<file path="src/rtl/pwm_pkg.sv">
// pwm_pkg
// Shared definitions for the multi-channel PWM generator.
//   CNT_W_DEF / N_CH_DEF : default counter width and channel count
//   dir_t                : counter direction (used by the center-aligned build)
//   period_cycles()      : number of clock cycles in one PWM period
package pwm_pkg;

  localparam int CNT_W_DEF = 13;
  localparam int N_CH_DEF  = 4;

  typedef enum logic {
    DIR_UP   = 1'b0,
    DIR_DOWN = 1'b1
  } dir_t;

  // Edge-aligned periods last P+1 cycles; center-aligned periods last 2P
  // cycles, except P=0, which degenerates to the edge-aligned single cycle.
  function automatic int unsigned period_cycles(input int unsigned p, input logic center);
    if (center && (p != 0)) return 2 * p;
    else                    return p + 1;
  endfunction

endpackage

</file>
<file path="src/rtl/pwm_channel.sv">
// pwm_channel
// One PWM output: double-buffered duty register plus comparator and output flop.
// Ports:
//   clk, rst_n   : clock, synchronous active-low reset
//   en           : run enable; low forces the output low
//   load         : copy shadow into active this cycle (period wrap or en low)
//   duty_we      : shadow write strobe for this channel
//   duty_in      : new duty value
//   cnt          : shared period counter
//   pwm          : registered output, (cnt < duty_active) one cycle late
//   pending      : shadow differs from active
module pwm_channel
  import pwm_pkg::*;
#(
  parameter int              CNT_W    = CNT_W_DEF,
  parameter logic [CNT_W-1:0] DUTY_RST = '0
) (
  input  logic             clk,
  input  logic             rst_n,
  input  logic             en,
  input  logic             load,
  input  logic             duty_we,
  input  logic [CNT_W-1:0] duty_in,
  input  logic [CNT_W-1:0] cnt,
  output logic             pwm,
  output logic             pending
);

  logic [CNT_W-1:0] duty_sh;
  logic [CNT_W-1:0] duty_act;

  always_ff @(posedge clk) begin
    if (!rst_n) begin
      duty_sh  <= DUTY_RST;
      duty_act <= DUTY_RST;
      pwm      <= 1'b0;
    end else begin
      if (duty_we) duty_sh <= duty_in;
      // A write landing on the load cycle is forwarded straight to active.
      if (load) duty_act <= duty_we ? duty_in : duty_sh;
      pwm <= en && (cnt < duty_act);
    end
  end

  assign pending = (duty_sh != duty_act);

endmodule

</file>
<file path="src/rtl/pwm_multi_gen.sv">
// pwm_multi_gen
// Multi-channel PWM generator: one shared period counter, N_CH duty comparators,
// double-buffered period and duty registers that load at the period boundary.
// Optional feature macro: PWM_CENTER_ALIGNED_EN (adds center_mode input and
// up/down counting).
// Ports:
//   clk, rst_n   : clock, synchronous active-low reset
//   en           : run enable; low holds cnt at 0, outputs low, registers load
//   center_mode  : (PWM_CENTER_ALIGNED_EN only) up/down counting, sampled while en=0
//   period_we    : period shadow write strobe
//   period_in    : new period value P (period is P+1 cycles edge-aligned)
//   duty_we      : per-channel duty shadow write strobes
//   duty_in      : duty value for every strobed channel
//   pwm          : registered PWM outputs
//   cnt          : current counter value
//   period_end   : one-cycle pulse after the boundary cycle
//   cfg_pending  : some shadow register differs from its active copy
module pwm_multi_gen
  import pwm_pkg::*;
#(
  parameter int CNT_W      = CNT_W_DEF,
  parameter int N_CH       = N_CH_DEF,
  parameter int PERIOD_RST = 4999,
  parameter int DUTY_RST   = 2500
) (
  input  logic             clk,
  input  logic             rst_n,
  input  logic             en,
`ifdef PWM_CENTER_ALIGNED_EN
  input  logic             center_mode,
`endif
  input  logic             period_we,
  input  logic [CNT_W-1:0] period_in,
  input  logic [N_CH-1:0]  duty_we,
  input  logic [CNT_W-1:0] duty_in,
  output logic [N_CH-1:0]  pwm,
  output logic [CNT_W-1:0] cnt,
  output logic             period_end,
  output logic             cfg_pending
);

  localparam logic [CNT_W-1:0] PERIOD_INIT = CNT_W'(PERIOD_RST);
  localparam logic [CNT_W-1:0] DUTY_INIT   = CNT_W'(DUTY_RST);
  localparam logic [CNT_W-1:0] CNT_ONE     = CNT_W'(1);

  logic [CNT_W-1:0] cnt_q;
  logic [CNT_W-1:0] cnt_next;
  logic [CNT_W-1:0] period_sh;
  logic [CNT_W-1:0] period_act;
  logic             period_end_q;
  logic             boundary;
  logic             load;
  logic [N_CH-1:0]  ch_pending;

`ifdef PWM_CENTER_ALIGNED_EN
  logic center_q;
  dir_t dir_q;
  dir_t dir_next;

  always_comb begin
    // P=0 and P=1 have no down leg, so they wrap exactly like edge-aligned.
    if (center_q && (period_act > CNT_ONE))
      boundary = en && (dir_q == DIR_DOWN) && (cnt_q == CNT_ONE);
    else
      boundary = en && (cnt_q == period_act);
  end

  always_comb begin
    cnt_next = cnt_q;
    dir_next = dir_q;
    if (!en || boundary) begin
      cnt_next = '0;
      dir_next = DIR_UP;
    end else if (dir_q == DIR_DOWN) begin
      cnt_next = cnt_q - CNT_ONE;
    end else if (center_q && (cnt_q == period_act)) begin
      cnt_next = period_act - CNT_ONE;
      dir_next = DIR_DOWN;
    end else begin
      cnt_next = cnt_q + CNT_ONE;
    end
  end

  always_ff @(posedge clk) begin
    if (!rst_n) begin
      center_q <= 1'b0;
      dir_q    <= DIR_UP;
    end else begin
      if (!en) center_q <= center_mode;
      dir_q <= dir_next;
    end
  end
`else
  always_comb begin
    boundary = en && (cnt_q == period_act);
    if (!en || boundary) cnt_next = '0;
    else                 cnt_next = cnt_q + CNT_ONE;
  end
`endif

  // While disabled the active set tracks the shadows every cycle.
  assign load = !en || boundary;

  always_ff @(posedge clk) begin
    if (!rst_n) begin
      cnt_q        <= '0;
      period_sh    <= PERIOD_INIT;
      period_act   <= PERIOD_INIT;
      period_end_q <= 1'b0;
    end else begin
      cnt_q <= cnt_next;
      if (period_we) period_sh <= period_in;
      if (load) period_act <= period_we ? period_in : period_sh;
      period_end_q <= boundary;
    end
  end

  for (genvar i = 0; i < N_CH; i++) begin : g_ch
    pwm_channel #(
      .CNT_W    (CNT_W),
      .DUTY_RST (DUTY_INIT)
    ) u_ch (
      .clk     (clk),
      .rst_n   (rst_n),
      .en      (en),
      .load    (load),
      .duty_we (duty_we[i]),
      .duty_in (duty_in),
      .cnt     (cnt_q),
      .pwm     (pwm[i]),
      .pending (ch_pending[i])
    );
  end

  assign cnt         = cnt_q;
  assign period_end  = period_end_q;
  assign cfg_pending = (period_sh != period_act) || (|ch_pending);

endmodule
</file>
<file path="config.mk">
export PLATFORM = asap7
export DESIGN_NAME = pwm_multi_gen
export DESIGN_NICKNAME = d
export VERILOG_FILES = /design/src/rtl/pwm_pkg.sv /design/src/rtl/pwm_channel.sv /design/src/rtl/pwm_multi_gen.sv
export SDC_FILE = /design/constraint.sdc
export NUM_CORES = 1
export LEC_CHECK = 0
export ABC_AREA = 1
export BUFFER_PORTS_ARGS = -buffer_cell BUFx2_ASAP7_75t_R
export CAP_MARGIN = 40
export CORE_MARGIN = 2.5
export CORE_UTILIZATION = 30
export CORNER = TC
export DETAILED_ROUTE_END_ITERATION = 12
export PLACE_DENSITY_LB_ADDON = 0.08
export SETUP_SLACK_MARGIN = 40.0
export SYNTH_ARGS = -nofsm -noshare
export SYNTH_HDL_FRONTEND = slang
export SYNTH_SLANG_ARGS = --single-unit
</file>
<file path="constraint.sdc">
# times in ps, capacitances in fF
create_clock -name clk -period 320 [get_ports clk]
set_clock_uncertainty 20 [all_clocks]
set_input_delay 64 -clock clk [delete_from_list [all_inputs] [get_ports clk]]
set_output_delay 64 -clock clk [all_outputs]
set_load 1 [all_outputs]
</file>
<file path="asap7_excerpts/config.mk">
# Some lines of asap7/config.mk
# The design's config.mk overrides what is set with ?=.
export DONT_USE_CELLS          = *x1p*_ASAP7* *xp*_ASAP7*
export DONT_USE_CELLS          += SDF* ICG*
export MIN_ROUTING_LAYER       ?= M2
export MIN_CLK_ROUTING_LAYER   ?= M4
export MAX_ROUTING_LAYER       ?= M7
</file>
<file path="asap7_excerpts/tech.lef">
# Some lines of asap7/lef/asap7_tech_1x_201209.lef
LAYER M2
  TYPE ROUTING ;
  DIRECTION HORIZONTAL ;
  WIDTH 0.018 ;
  PITCH 0.045 0.036 ;
END M2
LAYER M3
  TYPE ROUTING ;
  DIRECTION VERTICAL ;
  PITCH 0.036 ;
  WIDTH 0.018 ;
END M3
LAYER M4
  TYPE ROUTING ;
  DIRECTION HORIZONTAL ;
  PITCH 0.048 ;
  WIDTH 0.024 ;
END M4
LAYER M5
  TYPE ROUTING ;
  DIRECTION VERTICAL ;
  PITCH 0.048 ;
  WIDTH 0.024 ;
END M5
LAYER M6
  TYPE ROUTING ;
  DIRECTION HORIZONTAL ;
  PITCH 0.064 ;
  WIDTH 0.032 ;
END M6
LAYER M7
  TYPE ROUTING ;
  DIRECTION VERTICAL ;
  PITCH 0.064 ;
  WIDTH 0.032 ;
  TYPE ROUTING ;
  DIRECTION VERTICAL ;
END M7
# Some lines of asap7/lef/asap7sc7p5t_28_R_1x_220121a.lef
SITE asap7sc7p5t
  CLASS CORE ;
  SIZE 0.054 BY 0.270 ;
END asap7sc7p5t
</file>
<file path="asap7_excerpts/setRC.tcl">
# Some lines of asap7/setRC.tcl
# kohm/um and fF/um, for estimates until the routed wires are extracted.
set_layer_rc -layer M2 -resistance 4.62311E-02 -capacitance 1.84542E-01
set_layer_rc -layer M3 -resistance 3.63251E-02 -capacitance 1.53955E-01
set_layer_rc -layer M4 -resistance 2.03083E-02 -capacitance 1.89434E-01
set_layer_rc -layer M5 -resistance 1.93005E-02 -capacitance 1.71593E-01
set_layer_rc -layer M6 -resistance 1.18619E-02 -capacitance 1.76146E-01
set_layer_rc -layer M7 -resistance 1.25311E-02 -capacitance 1.47030E-01
set_wire_rc -signal -resistance 3.23151E-02 -capacitance 1.73323E-01
set_wire_rc -clock -resistance 5.13971E-02 -capacitance 1.44549E-01
</file>
<file path="asap7_excerpts/cells.lib">
/* Excerpt of the cell library that the flow read, with its values unchanged. Cells: for some kinds
   of gate, the type with the most total area after synthesis of run 1. It also covers part of the
   worst setup path after layout of run 1. Delay tables are given for some arcs of that path, cut to
   the rows and columns near its slews and loads. Where several tables fit an arc's edges, the
   slowest sets its delay; tables that set no delay on this path are left out. The other tables are
   samples, cut to their first index points. Units and nominal conditions, the same in each file,
   are given once. Other cells, attributes and tables are omitted. */
/* asap7/lib/NLDM/asap7sc7p5t_AO_RVT_TT_nldm_211120.lib.gz */
library (asap7sc7p5t_AO_RVT_TT_nldm_211120) {
  delay_model : table_lookup;
  capacitive_load_unit (1,ff);
  leakage_power_unit : "1pW";
  time_unit : "1ps";
  voltage_unit : "1V";
  nom_temperature : 25;
  nom_voltage : 0.7;
  operating_conditions (PVT_0P7V_25C) {
    process : 1;
    temperature : 25;
    voltage : 0.7;
  }
  cell (AOI21x1_ASAP7_75t_R) {
    area : 0.11664;
    leakage_power () {
      value : 126.959;
    }
    pin (Y) {
      direction : output;
      function : "(!A1 * !B) + (!A2 * !B)";
    }
    pin (A1) {
      direction : input;
      capacitance : 1.11252;
    }
    pin (A2) {
      direction : input;
      capacitance : 0.963289;
    }
    pin (B) {
      direction : input;
      capacitance : 1.13437;
    }
  }
}
/* asap7/lib/NLDM/asap7sc7p5t_INVBUF_RVT_TT_nldm_220122.lib.gz */
library (asap7sc7p5t_INVBUF_RVT_TT_nldm_211120) {
  lu_table_template (delay_template_7x7_x1) {
    variable_1 : input_net_transition;
    variable_2 : total_output_net_capacitance;
  }
  cell (BUFx3_ASAP7_75t_R) {
    area : 0.08748;
    pin (Y) {
      direction : output;
      function : "A";
      timing () {
        related_pin : "A";
        timing_sense : positive_unate;
        timing_type : combinational;
        cell_rise (delay_template_7x7_x1) {
          index_1 ("20, 40");
          index_2 ("1.44, 2.88");
          values ( \
            "20.3993, 22.7706", \
            "25.6271, 28.069" \
          );
        }
      }
    }
    pin (A) {
      direction : input;
      capacitance : 0.62959;
    }
  }
}
/* asap7/lib/NLDM/asap7sc7p5t_SEQ_RVT_TT_nldm_220123.lib */
library (asap7sc7p5t_SEQ_RVT_TT_nldm_220123) {
  lu_table_template (delay_template_7x7) {
    variable_1 : input_net_transition;
    variable_2 : total_output_net_capacitance;
  }
  power_lut_template (passive_power_template_7x1) {
    variable_1 : input_transition_time;
  }
  cell (DFFHQNx1_ASAP7_75t_R) {
    area : 0.2916;
    leakage_power () {
      value : 229.737;
    }
    pin (QN) {
      direction : output;
      function : "IQN";
      timing () {
        related_pin : "CLK";
        timing_sense : non_unate;
        timing_type : rising_edge;
        cell_fall (delay_template_7x7) {
          index_1 ("5, 10, 20, 40");
          index_2 ("2.88, 5.76");
          values ( \
            "58.9449, 71.3712", \
            "60.6831, 73.1098", \
            "63.9543, 76.3841", \
            "69.5821, 82.014" \
          );
        }
      }
    }
    pin (CLK) {
      direction : input;
      capacitance : 0.474736;
      internal_power () {
        when : "(!D * !QN)";
        fall_power (passive_power_template_7x1) {
          index_1 ("5, 10");
          values ( \
            "0.573837, 0.570405" \
          );
        }
      }
    }
    pin (D) {
      direction : input;
      capacitance : 0.558822;
    }
    ff (IQN,IQNN) {
      clocked_on : "CLK";
      next_state : "!D";
    }
  }
}
/* asap7/lib/NLDM/asap7sc7p5t_SIMPLE_RVT_TT_nldm_211120.lib.gz */
library (asap7sc7p5t_SIMPLE_RVT_TT_nldm_211120) {
  lu_table_template (delay_template_7x7_x1) {
    variable_1 : input_net_transition;
    variable_2 : total_output_net_capacitance;
  }
  cell (NAND2x1_ASAP7_75t_R) {
    area : 0.08748;
    leakage_power () {
      value : 91.2355;
    }
    pin (Y) {
      direction : output;
      function : "(!A) + (!B)";
      timing () {
        related_pin : "A";
        timing_sense : negative_unate;
        timing_type : combinational;
        cell_rise (delay_template_7x7_x1) {
          index_1 ("10, 20, 40");
          index_2 ("1.44, 2.88, 5.76");
          values ( \
            "15.154, 20.9162, 32.3863", \
            "18.7545, 24.5881, 36.0576", \
            "25.3203, 32.1452, 43.7216" \
          );
        }
      }
    }
    pin (A) {
      direction : input;
      capacitance : 0.990183;
    }
    pin (B) {
      direction : input;
      capacitance : 0.990331;
    }
  }
  cell (NOR2x1_ASAP7_75t_R) {
    area : 0.08748;
    leakage_power () {
      value : 82.0628;
    }
    pin (Y) {
      direction : output;
      function : "(!A * !B)";
      timing () {
        related_pin : "A";
        timing_sense : negative_unate;
        timing_type : combinational;
        cell_fall (delay_template_7x7_x1) {
          index_1 ("20, 40");
          index_2 ("0.72, 1.44");
          values ( \
            "13.661, 16.4268", \
            "18.1092, 21.9899" \
          );
        }
      }
    }
    pin (A) {
      direction : input;
      capacitance : 1.00136;
    }
    pin (B) {
      direction : input;
      capacitance : 1.01718;
    }
  }
  cell (XOR2x2_ASAP7_75t_R) {
    area : 0.16038;
    leakage_power () {
      value : 239.295;
    }
    pin (Y) {
      direction : output;
      function : "(A * !B) + (!A * B)";
      timing () {
        related_pin : "B";
        timing_sense : negative_unate;
        timing_type : combinational;
        when : "A";
        cell_rise (delay_template_7x7_x1) {
          index_1 ("20, 40");
          index_2 ("1.44, 2.88");
          values ( \
            "37.7394, 41.5295", \
            "43.6157, 47.4716" \
          );
        }
      }
    }
    pin (A) {
      direction : input;
      capacitance : 0.920837;
    }
    pin (B) {
      direction : input;
      capacitance : 0.972031;
    }
  }
}
</file>
# Use of the excerpt's cells after synthesis of run 1
# cell count area_um2
set synth_cells_by_type {}
lappend synth_cells_by_type {DFFHQNx1 148 43.157}
lappend synth_cells_by_type {NAND2x1 186 16.271}
lappend synth_cells_by_type {NOR2x1 142 12.422}
lappend synth_cells_by_type {XOR2x2 47 7.538}
lappend synth_cells_by_type {AOI21x1 54 6.299}
lappend synth_cells_by_type {BUFx3 6 0.525}
lappend synth_cells_by_type {{types not in the excerpt (32)} 491 47.677}
lappend synth_cells_by_type {total 1074 133.888}

# Worst setup path after layout of run 1, arc by arc
# With extracted wires. A load is pins plus wire; the timer also models wire resistance, so a delay can differ from the table's value at that load.
dict set report layout_path_start {
  path_type {register to output}
  launch_clk_at_ps 89.8
}
# cell pins edge_in_out input_wire_delay_ps input_slew_ps output_load_fF cell_delay_ps out_arrival_ps
set layout_path_arcs {}
lappend layout_path_arcs {DFFHQNx1 {CLK -> QN} {rise -> fall} 0.0 16.3 3.14 63.8 153.5}
lappend layout_path_arcs {XOR2x2 {B -> Y} {fall -> rise} 0.2 37.2 1.10 41.9 195.6}
lappend layout_path_arcs {NOR2x1 {B -> Y} {rise -> fall} 0.1 11.4 1.05 10.6 206.2}
lappend layout_path_arcs {NAND2x1 {A -> Y} {fall -> rise} 0.1 12.9 1.86 17.8 224.1}
lappend layout_path_arcs {NOR2x1 {A -> Y} {rise -> fall} 0.3 23.5 1.05 15.8 240.2}
lappend layout_path_arcs {NAND2x1 {B -> Y} {fall -> rise} 0.1 15.5 1.29 14.4 254.7}
lappend layout_path_arcs {NOR2x1 {B -> Y} {rise -> fall} 0.1 21.9 1.28 14.5 269.3}
lappend layout_path_arcs {NAND3x1 {B -> Y} {fall -> rise} 0.1 16.0 1.38 18.8 288.2}
lappend layout_path_arcs {BUFx3 {A -> Y} {rise -> rise} 0.3 26.8 1.24 21.8 310.4}
dict set report layout_path_end {
  arrival_time_ps 310.5
  t_required_ps 236.0
  path_slack_ps -74.5
}

==> run metrics, run 1 <==
status finished, violations left; failing checks setup timing; top_reg_cell synth DFFHQNx1; Post-Place Cells 1270; Yosys cell types 38; clk root buf BUFx4; min-delay src duty_in[6]; Data arrival, critical path 311 ps; Clock Tree Buf Depth 2; TritonRoute pass-1 iters 3; Buf/Inv on CP 1; Startpoint Class register; PD cells 9500 nW/um^2; DP HPWL 2.78 mm; synthesis-to-layout area growth 29.2%; M4 wire len 172 um; slowest CP cell DFFHQNx1; RSZ-0062 raised after global routing true; via count 9463; grt ovf 0; Post-synth ARST share 0; core area 438 sq um; Power Total 1.64 mW; yosys warns 1; synthesized cell area 134 sq um; relative slew slack 0.665; via/cell ratio 6.62; M3 WL 1.83 mm; gr usage total 0.0704; # DRC 0; CP Class reg2out; Worst-path clk slew 16 ps; worst reg2reg setup slack 4 ps; Detail Route Antenna Nets 0; Reg-to-Reg Start period_act[10]; Die H 26.1 um; full die area 683 sq um; CTS tree built; routed length per placed instance 2.73 um; vias in the first global route 8735; Most common cell on crit path NOR2x1; pins over their slew limit 0; Fin. Hold Viols 0; f_max 2530 MHz; FF+latch count, synth 148; largest net degree at the start of global routing 39; pre-CTS setup slack 10.8 ps; Hold Path Sink g_ch[0].u_ch.duty_sh[6]; Max Fanout on Critical Path 3; Num CTS Buffers 17; WL final 3.91 mm; Max Cap Viol 0; fraction of layout cells with a size suffix above 1 0.458; Setup-failing EPs final 1; Least-Margin Pin Slew 107 ps; hold path cells 3; IO Pins 53; critical path required time 236 ps; post-synthesis cell count 1074; Synth Net Count 1108; row count 77; sequential-to-total area share from yosys stat 0.322; LEAKAGE 169 nW; Crit path max-delay family simple AND/OR/NAND/NOR gates; crit share post-route 1.23; H-tree Lvls 4; critical path, cell by cell XOR2x2 > NOR2x1 > NAND2x1 > NOR2x1 > NAND2x1 > NOR2x1 > NAND3x1 > BUFx3; Initial Util 0.306; Chip Width 26.1 um; fin crit period 395 ps; max incr delay on CP 64 ps; PortBufs 52; M2 Routed Length 1.80 mm; PnR worst setup slack -74.5 ps; reg2reg end g_ch[1].u_ch.duty_act[5]; final net count 1297; FF-to-FF path depth 12; fin util 0.395; CP Capture Type output pin; initial drt markers 116; Final Non-Filler Cells 1430; Hold WC Path Type in2reg; Peak VDD IR 0.00353 V; ant diodes 0; Clock Latency Late Sink 91 ps; first-pass GRT wire length 5.57 mm; Sink Count 148; GP Congestion 0.568; mean post-synth cell area 0.125 sq um
tightest hold or removal path, cell delays in order:
cell    delay, ps
BUFx2          22
AO21x1         24
AO21x1         20
how the worst max path moves through the flow:
stage	from	endpoint	slack (ps)	depth (start not counted)
6_report	g_ch[3].u_ch.duty_act[3]	cfg_pending	-75	8
5_1_grt	g_ch[0].u_ch.duty_act[7]	cfg_pending	-95	8
4_1_cts	period_act[3]	cfg_pending	-84	7
3_5_place_dp	cnt[7]	g_ch[0].u_ch.duty_act[0]	11	10
3_3_place_gp	cnt[7]	g_ch[2].u_ch.duty_act[0]	11	10
2_1_floorplan	cnt[10]	g_ch[2].u_ch.duty_act[2]	8	11
area by class of cell:
cell class	instances	area, sq um
timing repair buffer	265	30.2
inverter	132	6.63
clock inverter	3	0.219
tap	154	4.49
clock buffer	29	5.77
multi-input combinational	699	82.5
fill	2192	265
sequential	148	43.2
routing by layer:
| metal | up-vias | global-route usage | part of all wire |
|---|---|---|---|
| M7 | - | 0 | 0 |
| M6 | 0 | 0 | 0 |
| M5 | 0 | 0.0206 | 0.027 |
| M4 | 62 | 0.0180 | 0.044 |
| M3 | 274 | 0.133 | 0.47 |
| M2 | 5404 | 0.170 | 0.46 |
| M1 | 3723 | - | - |
cells by family after synthesis:
kind of cell	Yosys count	synth area share
AOI/OAI and AO/OA	217	0.184
xor gates and xnor gates	84	0.101
adders and majority gates	4	0.00392
buffers and inverters	227	0.109
DFF	148	0.322
and+or+nand+nor	394	0.279
synth_stat cells (2+ instances only):
master      n  area share
OR3x1       3      0.0020
BUFx4f      5      0.0044
OAI21x1    15       0.013
BUFx6f     10       0.011
AOI21x1    54       0.047
OA21x2      6      0.0046
BUFx3       6      0.0039
AO21x1     61       0.040
NOR3x1     13       0.016
NAND2x1   186        0.12
AND2x2      8      0.0052
XNOR2x2    36       0.043
MAJx2       4      0.0039
BUFx12f     2      0.0039
NOR2x1    142       0.093
NAND2x2    21       0.023
BUFx2      71       0.039
AOI211x1    3      0.0039
AND4x1      6      0.0046
AOI22x1    23       0.025
OAI22x1     6      0.0065
INVx1     120       0.039
XOR2x2     47       0.056
INVx3       2      0.0011
AO22x1     10      0.0098
DFFHQNx1  148        0.32
INVx2       6      0.0026
AND3x1      5      0.0033
OA211x2    38       0.033
NAND3x1     9       0.011
through the flow:
step           hold slack, ps  TNS (ps)  area, sq um
5_1_grt                 0.228      -107          173
3_3_place_gp             54.3         0          142
6_report                 8.02     -74.5          173
3_5_place_dp             53.9         0          142
2_1_floorplan            51.8         0          134
4_1_cts                0.0295     -84.0          171
flip-flops by register name, indices dropped and copies added, names as in the netlist:
| register | flops |
|---|---|
| cnt | 13 |
| g_ch.u_ch.duty_act | 52 |
| g_ch.u_ch.duty_sh | 52 |
| g_ch.u_ch.pwm | 4 |
| period_act | 13 |
| period_end | 1 |
| period_sh | 13 |
cells in the final DEF (no fill, tap or decap), types with 4 or more instances in the layout:
cell,n
BUFx3,114
AO22x1,10
AND4x1,6
NAND2x2,70
NAND3x1,8
DFFHQNx1,144
OA21x2,6
INVx1,109
BUFx12f,27
XOR2x2,47
BUFx2,71
NOR3x1,7
INVx3,7
BUFx10,19
INVx2,10
OAI22x1,6
AND2x2,7
OA211x2,38
DFFHQNx2,4
NOR3x2,6
NOR2x1,98
AOI22x1,23
AOI21x1,54
BUFx6f,54
BUFx4f,5
NAND2x1,137
XNOR2x2,36
OAI21x1,15
NOR2x2,44
AO21x1,61
MAJx2,4
AND3x1,5
what timing repair did:
action / in CTS / in global routing
gates cloned: 15 / 2
setup endpoints to repair: 96 / 97
hold endpoints to repair: 50 / 5
pin swaps: 93 / 58
resized for setup: 263 / 21
hold buffers: 27 / 3
setup buffers: 78 / 3
where the power goes:
group	internal, mW	switching [mW]
Sequential	0.594	0.0344
Combinational	0.201	0.213
Clock	0.373	0.228
Total	1.17	0.476
Note: power is estimated with default switching activity, not from simulation.
==> run 2: changes to the inputs <==
Settings changed: CORE_ASPECT_RATIO set to 0.9.
==> run 2 against run 1 <==
Effect of this change: the run still ends with setup timing unresolved; clock power up 14%; sequential power about the same; count of clock-buffer cells in the layout down 3; largest power group is now the clock network.
==> run metrics, run 2 (synthesized netlist as in run 1, its figures left out) <==
status finished, violations left; failing checks setup timing; crit share post-route 1.21 (-0.0191); core area 437 sq um (about the same); PortBufs 52 (unchanged); GP Congestion 0.550 (-3.1%); fin crit period 388 ps (-6.12 ps); fraction of layout cells with a size suffix above 1 0.420 (-0.0372); H-tree Lvls 4 (unchanged); biggest regs g_ch.u_ch.duty_act x52, g_ch.u_ch.duty_sh x52; Initial Util 0.306 (about the same); synthesis-to-layout area growth 25.2%; Chip Width 27.3 um (+4.4%); pre-CTS setup slack -4.26 ps (-15.1 ps); M4 Use GR 0.0245 (+0.00650); CTS tree built; row count 73 (-5.2%); ant diodes 0 (unchanged); final net count 1276 (-1.6%); largest net degree at the start of global routing 33 (-15%); Detail Route Antenna Nets 0 (unchanged); vias in the first global route 8276 (-5.3%); via/cell ratio 6.78 (+2.4%); Num CTS Buffers 17 (unchanged); Filler Cell Count 2229 (+1.7%); critical path required time 236 ps (about the same); Clock Tree Buf Depth 2 (unchanged); f_max 2570 MHz (+1.6%); GR peak layer M2; via count 9465 (+0.021%); commonest non-fill, non-tap cell in the layout DFFHQNx1; Data arrival, critical path 304 ps (-6 ps); grt ovf 0 (unchanged); # DRC 0 (unchanged); relative slew slack 0.713 (+0.0475); Power Total 1.71 mW (+3.8%); Startpoint Class register; Hold WC Path Type in2reg; CP Class reg2out; PD cells 10200 nW/um^2 (+7.1%); grt M2 use 0.174 (+0.00328); pins over their slew limit 0 (unchanged); Peak VDD IR 0.00377 V (+6.8%); routing usage on M3 0.124 (-0.00926); DP HPWL 2.77 mm (-0.66%); most frequent cells in the layout DFFHQNx1 (142), NAND2x1 (139), NOR2x1 (122); routed length per placed instance 2.75 um (+0.43%); WHS 5.36 ps (-2.66 ps); Max Fanout on Critical Path 2 (-1); LEAKAGE 164 nW (-3.0%); TritonRoute pass-1 iters 2 (-1); CP Capture Type output pin; Setup TNS -391 ps (-316 ps); full die area 683 sq um (about the same); gr usage total 0.0687 (-0.00165); initial drt markers 119 (+2.6%); Max Cap Viol 0 (unchanged); PnR worst setup slack -68.4 ps (+6.12 ps); Setup-failing EPs final 48 (+47); IO Pins 53 (unchanged); Clock Latency Late Sink 83 ps (-8 ps); Sink Count 148 (unchanged); RSZ-0062 raised after global routing true; WL final 3.84 mm (-1.9%); Fin. Hold Viols 0 (unchanged); Die H 25.0 um (-4.1%); Least-Margin Pin Slew 91.9 ps (-15.2 ps); Worst-path clk slew 12 ps (-4 ps); first-pass GRT wire length 5.44 mm (-2.3%); clk root buf BUFx8
-- run 2: worst max-delay path, stage by stage, from the launching register on --
cell	delay, ps
DFFHQNx1	56
XOR2x2	40
NOR2x1	13
NAND2x1	23
NOR2x1	16
NAND2x1	15
NOR2x1	15
NAND3x1	24
BUFx3	23
-- run 2: path summary, 6_finish.rpt --
kind / startpoint / to / slack, ps / cells past startpoint
worst max register to register: period_act[10] / g_ch[3].u_ch.duty_act[7] / -18 / 12
worst min register to register: g_ch[1].u_ch.duty_sh[2] / g_ch[1].u_ch.duty_sh[2] / 55 / 2
worst min-delay path: period_in[9] / period_sh[9] / 5 / 3
worst max-delay path: g_ch[1].u_ch.duty_act[6] / cfg_pending / -68 / 8
-- run 2: what timing repair did --
item | CTS | global route
hold endpoints to repair | 6 | 3
cloned | 11 | 0
hold buffers | 6 | 3
endpoints found under the setup margin | 97 | 96
gates resized for setup | 192 | 29
setup buffers | 58 | 15
pin swaps | 102 | 37
-- run 2: through the flow --
step / utilization / instances / cell area [sq um]
floorplan: - / 1074 / 134
global placement: 0.327 / 1276 / 143
detailed placement: 0.327 / 1276 / 143
CTS: 0.376 / 1379 / 165
global route: 0.383 / 1397 / 168
finish: 0.383 / 1397 / 168
-- run 2: area by class of cell --
class | instances | area, sq um | share of cell area
multi-input combinational | 699 | 80.2 | 0.478
sequential | 148 | 43.2 | 0.258
timing repair buffer | 244 | 26.6 | 0.158
clock buffer | 26 | 6.77 | 0.0403
inverter | 132 | 6.55 | 0.0390
tap | 146 | 4.26 | 0.0254
clock inverter | 2 | 0.146 | 0.000869
-- run 2: power by group --
part	total [mW]	leakage, nW	internal (mW)	switching, mW
registers	0.631	33.7	0.597	0.0343
logic	0.390	119	0.186	0.204
clock network	0.685	10.6	0.443	0.242
total	1.71	164	1.23	0.480
-- run 2: metal layers --
metal  up-vias  wire (um)
M4          54        259
M6           0          0
M3         322       1700
M5           0         71
M7           -          0
M2        5407       1810
M1        3682          -
==> run 3: changes to the inputs <==
Settings changed: ABC_AREA 1 to 0, CORE_UTILIZATION 30 to 45.
==> run 3 against run 2 <==
Effect of this change: the run still ends with setup timing unresolved; maximum frequency fell by 18%; first-iteration DRC count up 63%; utilization is 22 points higher; hold slack gained 1.8 ps; combinational power down 23%; critical endpoint unchanged; power down 9.1%; design area shrank 16%; sequential power fell by 1%; synthesized area down 18%; count of clock-buffer cells in the layout decreased by 1; critical path depth fell by 1; synthesized cell count fell by 27%.
==> run metrics, run 3 <==
synthesis-to-layout area growth 29.0%; Worst-path clk slew 18 ps (+6 ps); synth top area cells DFFHQNx1 (40%), OA211x2 (8.9%), XOR2x2 (8.1%), NAND2x1 (6.0%), OA22x2 (5.1%); status finished, violations left; DP HPWL 2.29 mm (-17%); failing checks setup timing; PnR worst setup slack -156 ps (-87.9 ps); CP Capture Type output pin; biggest regs g_ch.u_ch.duty_act x52, g_ch.u_ch.duty_sh x52; gr usage total 0.0864 (+0.0177); sequential-to-total area share from yosys stat 0.395 (+0.0728); pins over their slew limit 0 (unchanged); Clock Latency Late Sink 87 ps (+4 ps); Synth Net Count 821 (-26%); via count 8320 (-12%); initial drt markers 194 (+63%); yosys warns 1 (unchanged); post-synthesis cell count 787 (-27%); CP Class reg2out; RSZ-0062 raised after global routing true; pre-CTS setup slack -64.6 ps (-60.4 ps); Max Cap Viol 0 (unchanged); Initial Util 0.466 (+0.160); # DRC 0 (unchanged); fraction of layout cells with a size suffix above 1 0.538 (+0.118); Crit path max-delay family simple AND/OR/NAND/NOR gates; routed length per placed instance 2.79 um (+1.6%); Die H 19.8 um (-21%); TritonRoute pass-1 iters 5 (+3); WL final 3.06 mm (-20%); Post-synth ARST share 0 (unchanged); vias in the first global route 7577 (-8.4%); relative slew slack 0.696 (-0.0166); PD cells 11000 nW/um^2 (+8.2%); Num CTS Buffers 17 (unchanged); LEAKAGE 142 nW (-13%); Buf/Inv on CP 1 (unchanged); dpl cell area 122 sq um (-15%); Filler Cell Count 1148 (-48%); FF-to-FF path depth 9 (-3); synthesized cell area 109 sq um (-18%); Peak VDD IR 0.00628 V (+66%); Chip Width 21.4 um (-21%); top_reg_cell synth DFFHQNx1; first-pass GRT wire length 4.47 mm (-18%); Power Total 1.55 mW (-9.1%); final net count 1013 (-21%); clk root buf BUFx4; commonest non-fill, non-tap cell in the layout DFFHQNx1; most frequent cells after synthesis DFFHQNx1 (148), INVx1 (108), OA211x2 (83); IO Pins 53 (unchanged); fin util 0.602 (+0.218); hold path cells 3 (unchanged); slowest CP cell DFFHQNx1; largest net degree at the start of global routing 30 (-9.1%); most frequent cells in the layout DFFHQNx1 (148), BUFx3 (134), INVx1 (102); Yosys cell types 40 (+5.3%); fin area 141 sq um (-16%); share of the synthesized area in the top cell type 0.395 (+0.0728); mean post-synth cell area 0.139 sq um (+11%); critical path required time 236 ps (about the same); PortBufs 52 (unchanged); fin crit period 476 ps (+87.9 ps); row count 53 (-27%); Max Fanout on Critical Path 2 (unchanged); ant diodes 0 (unchanged); Least-Margin Pin Slew 97.2 ps (+5.31 ps); GP Congestion 0.568 (+3.3%); Data arrival, critical path 392 ps (+88 ps); Sink Count 148 (unchanged); H-tree Lvls 4 (unchanged); max incr delay on CP 56 ps (about the same); critical path depth in cells 7 (-1); Fin. Hold Viols 0 (unchanged); full die area 424 sq um (-38%); f_max 2100 MHz (-18%); FF+latch count, synth 148 (unchanged); Hold WC Path Type in2reg; core area 234 sq um (-46%); grt ovf 0 (unchanged); Detail Route Antenna Nets 0 (unchanged); critical path, cell by cell XOR2x2 > OR4x1 > OR5x1 > OR5x1 > OR4x1 > OR3x1 > BUFx3; Startpoint Class register; Yosys top cell by area DFFHQNx1; CTS tree built; Setup-failing EPs final 80 (+67%); Clock Tree Buf Depth 2 (unchanged); most frequent cell after synthesis DFFHQNx1; crit share post-route 1.49 (+0.275); via/cell ratio 7.58 (+12%)
==> run 3: changes by cell type in the layout (fill, tap and decap cells not counted), moves of 16 or more <==
cell     before  now
AOI21x1      54    1
NAND2x2      68    1
AO21x1       61    5
NAND2x1     139   75
OA22x2        0   38
NOR2x1      122    3
NOR2x2       20    1
AO221x1       0   16
OA211x2      38   83
BUFx16f      16    0
XNOR2x2      36   13
==> run 3: timing repair <==
action / CTS / global route
hold endpoints to repair: 44 / 0
pin swaps: 6 / 1
gates resized for setup: 131 / 13
setup buffers: 26 / 4
setup endpoints to repair: 96 / 97
gates cloned: 12 / 0
hold buffers: 21 / 0
==> run 3: final cells by class <==
cell class                 count  area [sq um]  share of cell area
multi-input combinational    438          54.8               0.389
tap                          106          3.09              0.0219
inverter                     114          5.32              0.0378
clock inverter                 7          1.20             0.00849
clock buffer                  25          5.63              0.0400
timing repair buffer         260          27.7               0.196
sequential                   148          43.2               0.306
==> run 3: power breakdown <==
| part | internal, mW | switching, mW | total (mW) |
|---|---|---|---|
| Combinational | 0.174 | 0.128 | 0.302 |
| Sequential | 0.593 | 0.0289 | 0.622 |
| Clock | 0.385 | 0.242 | 0.627 |
==> run 3: stage by stage <==
stage / std cells / hold slack [ps] / setup TNS, ps
2_1_floorplan: 787 / 37.4 / -1636
3_3_place_gp: 1003 / 49.7 / -1695
3_5_place_dp: 1003 / 49.7 / -1873
4_1_cts: 1094 / 5.17 / -3350
5_1_grt: 1098 / 3.33 / -3981
6_report: 1098 / 7.15 / -3767
==> run 3: cells by family (layout without fill, tap and decap cells) <==
logic type / Yosys count / in the layout / synth area share
DFF: 148 / 148 / 0.395
buffers and inverters: 203 / 406 / 0.114
adders and majority gates: 8 / 8 / 0.00961
and+or+nand+nor: 140 / 142 / 0.118
AOI/OAI and AO/OA: 218 / 218 / 0.260
xor gates and xnor gates: 70 / 70 / 0.103
==> run 3: layer usage <==
metal | vias up | wire (um) | GRT usage
M4 | 51 | 309 | 0.0289
M3 | 500 | 1480 | 0.175
M5 | 0 | 68 | 0.0175
M2 | 4673 | 1210 | 0.197
M6 | 0 | 0 | 0
M1 | 3096 | - | -
M7 | - | 0 | 0
==> run 3: worst paths after layout <==
check	startpoint	endpoint	slack [ps]
max reg2reg	period_act[6]	g_ch[2].u_ch.duty_act[4]	-54
min reg2reg	period_act[12]	period_act[12]	49
min	period_in[6]	period_sh[6]	7
max	g_ch[1].u_ch.duty_sh[0]	cfg_pending	-156
==> run 3: worst min-delay path: cells and delay by family <==
family | cells | cell delay (ps)
buf+inv | 2 | 32
compound gates | 1 | 31
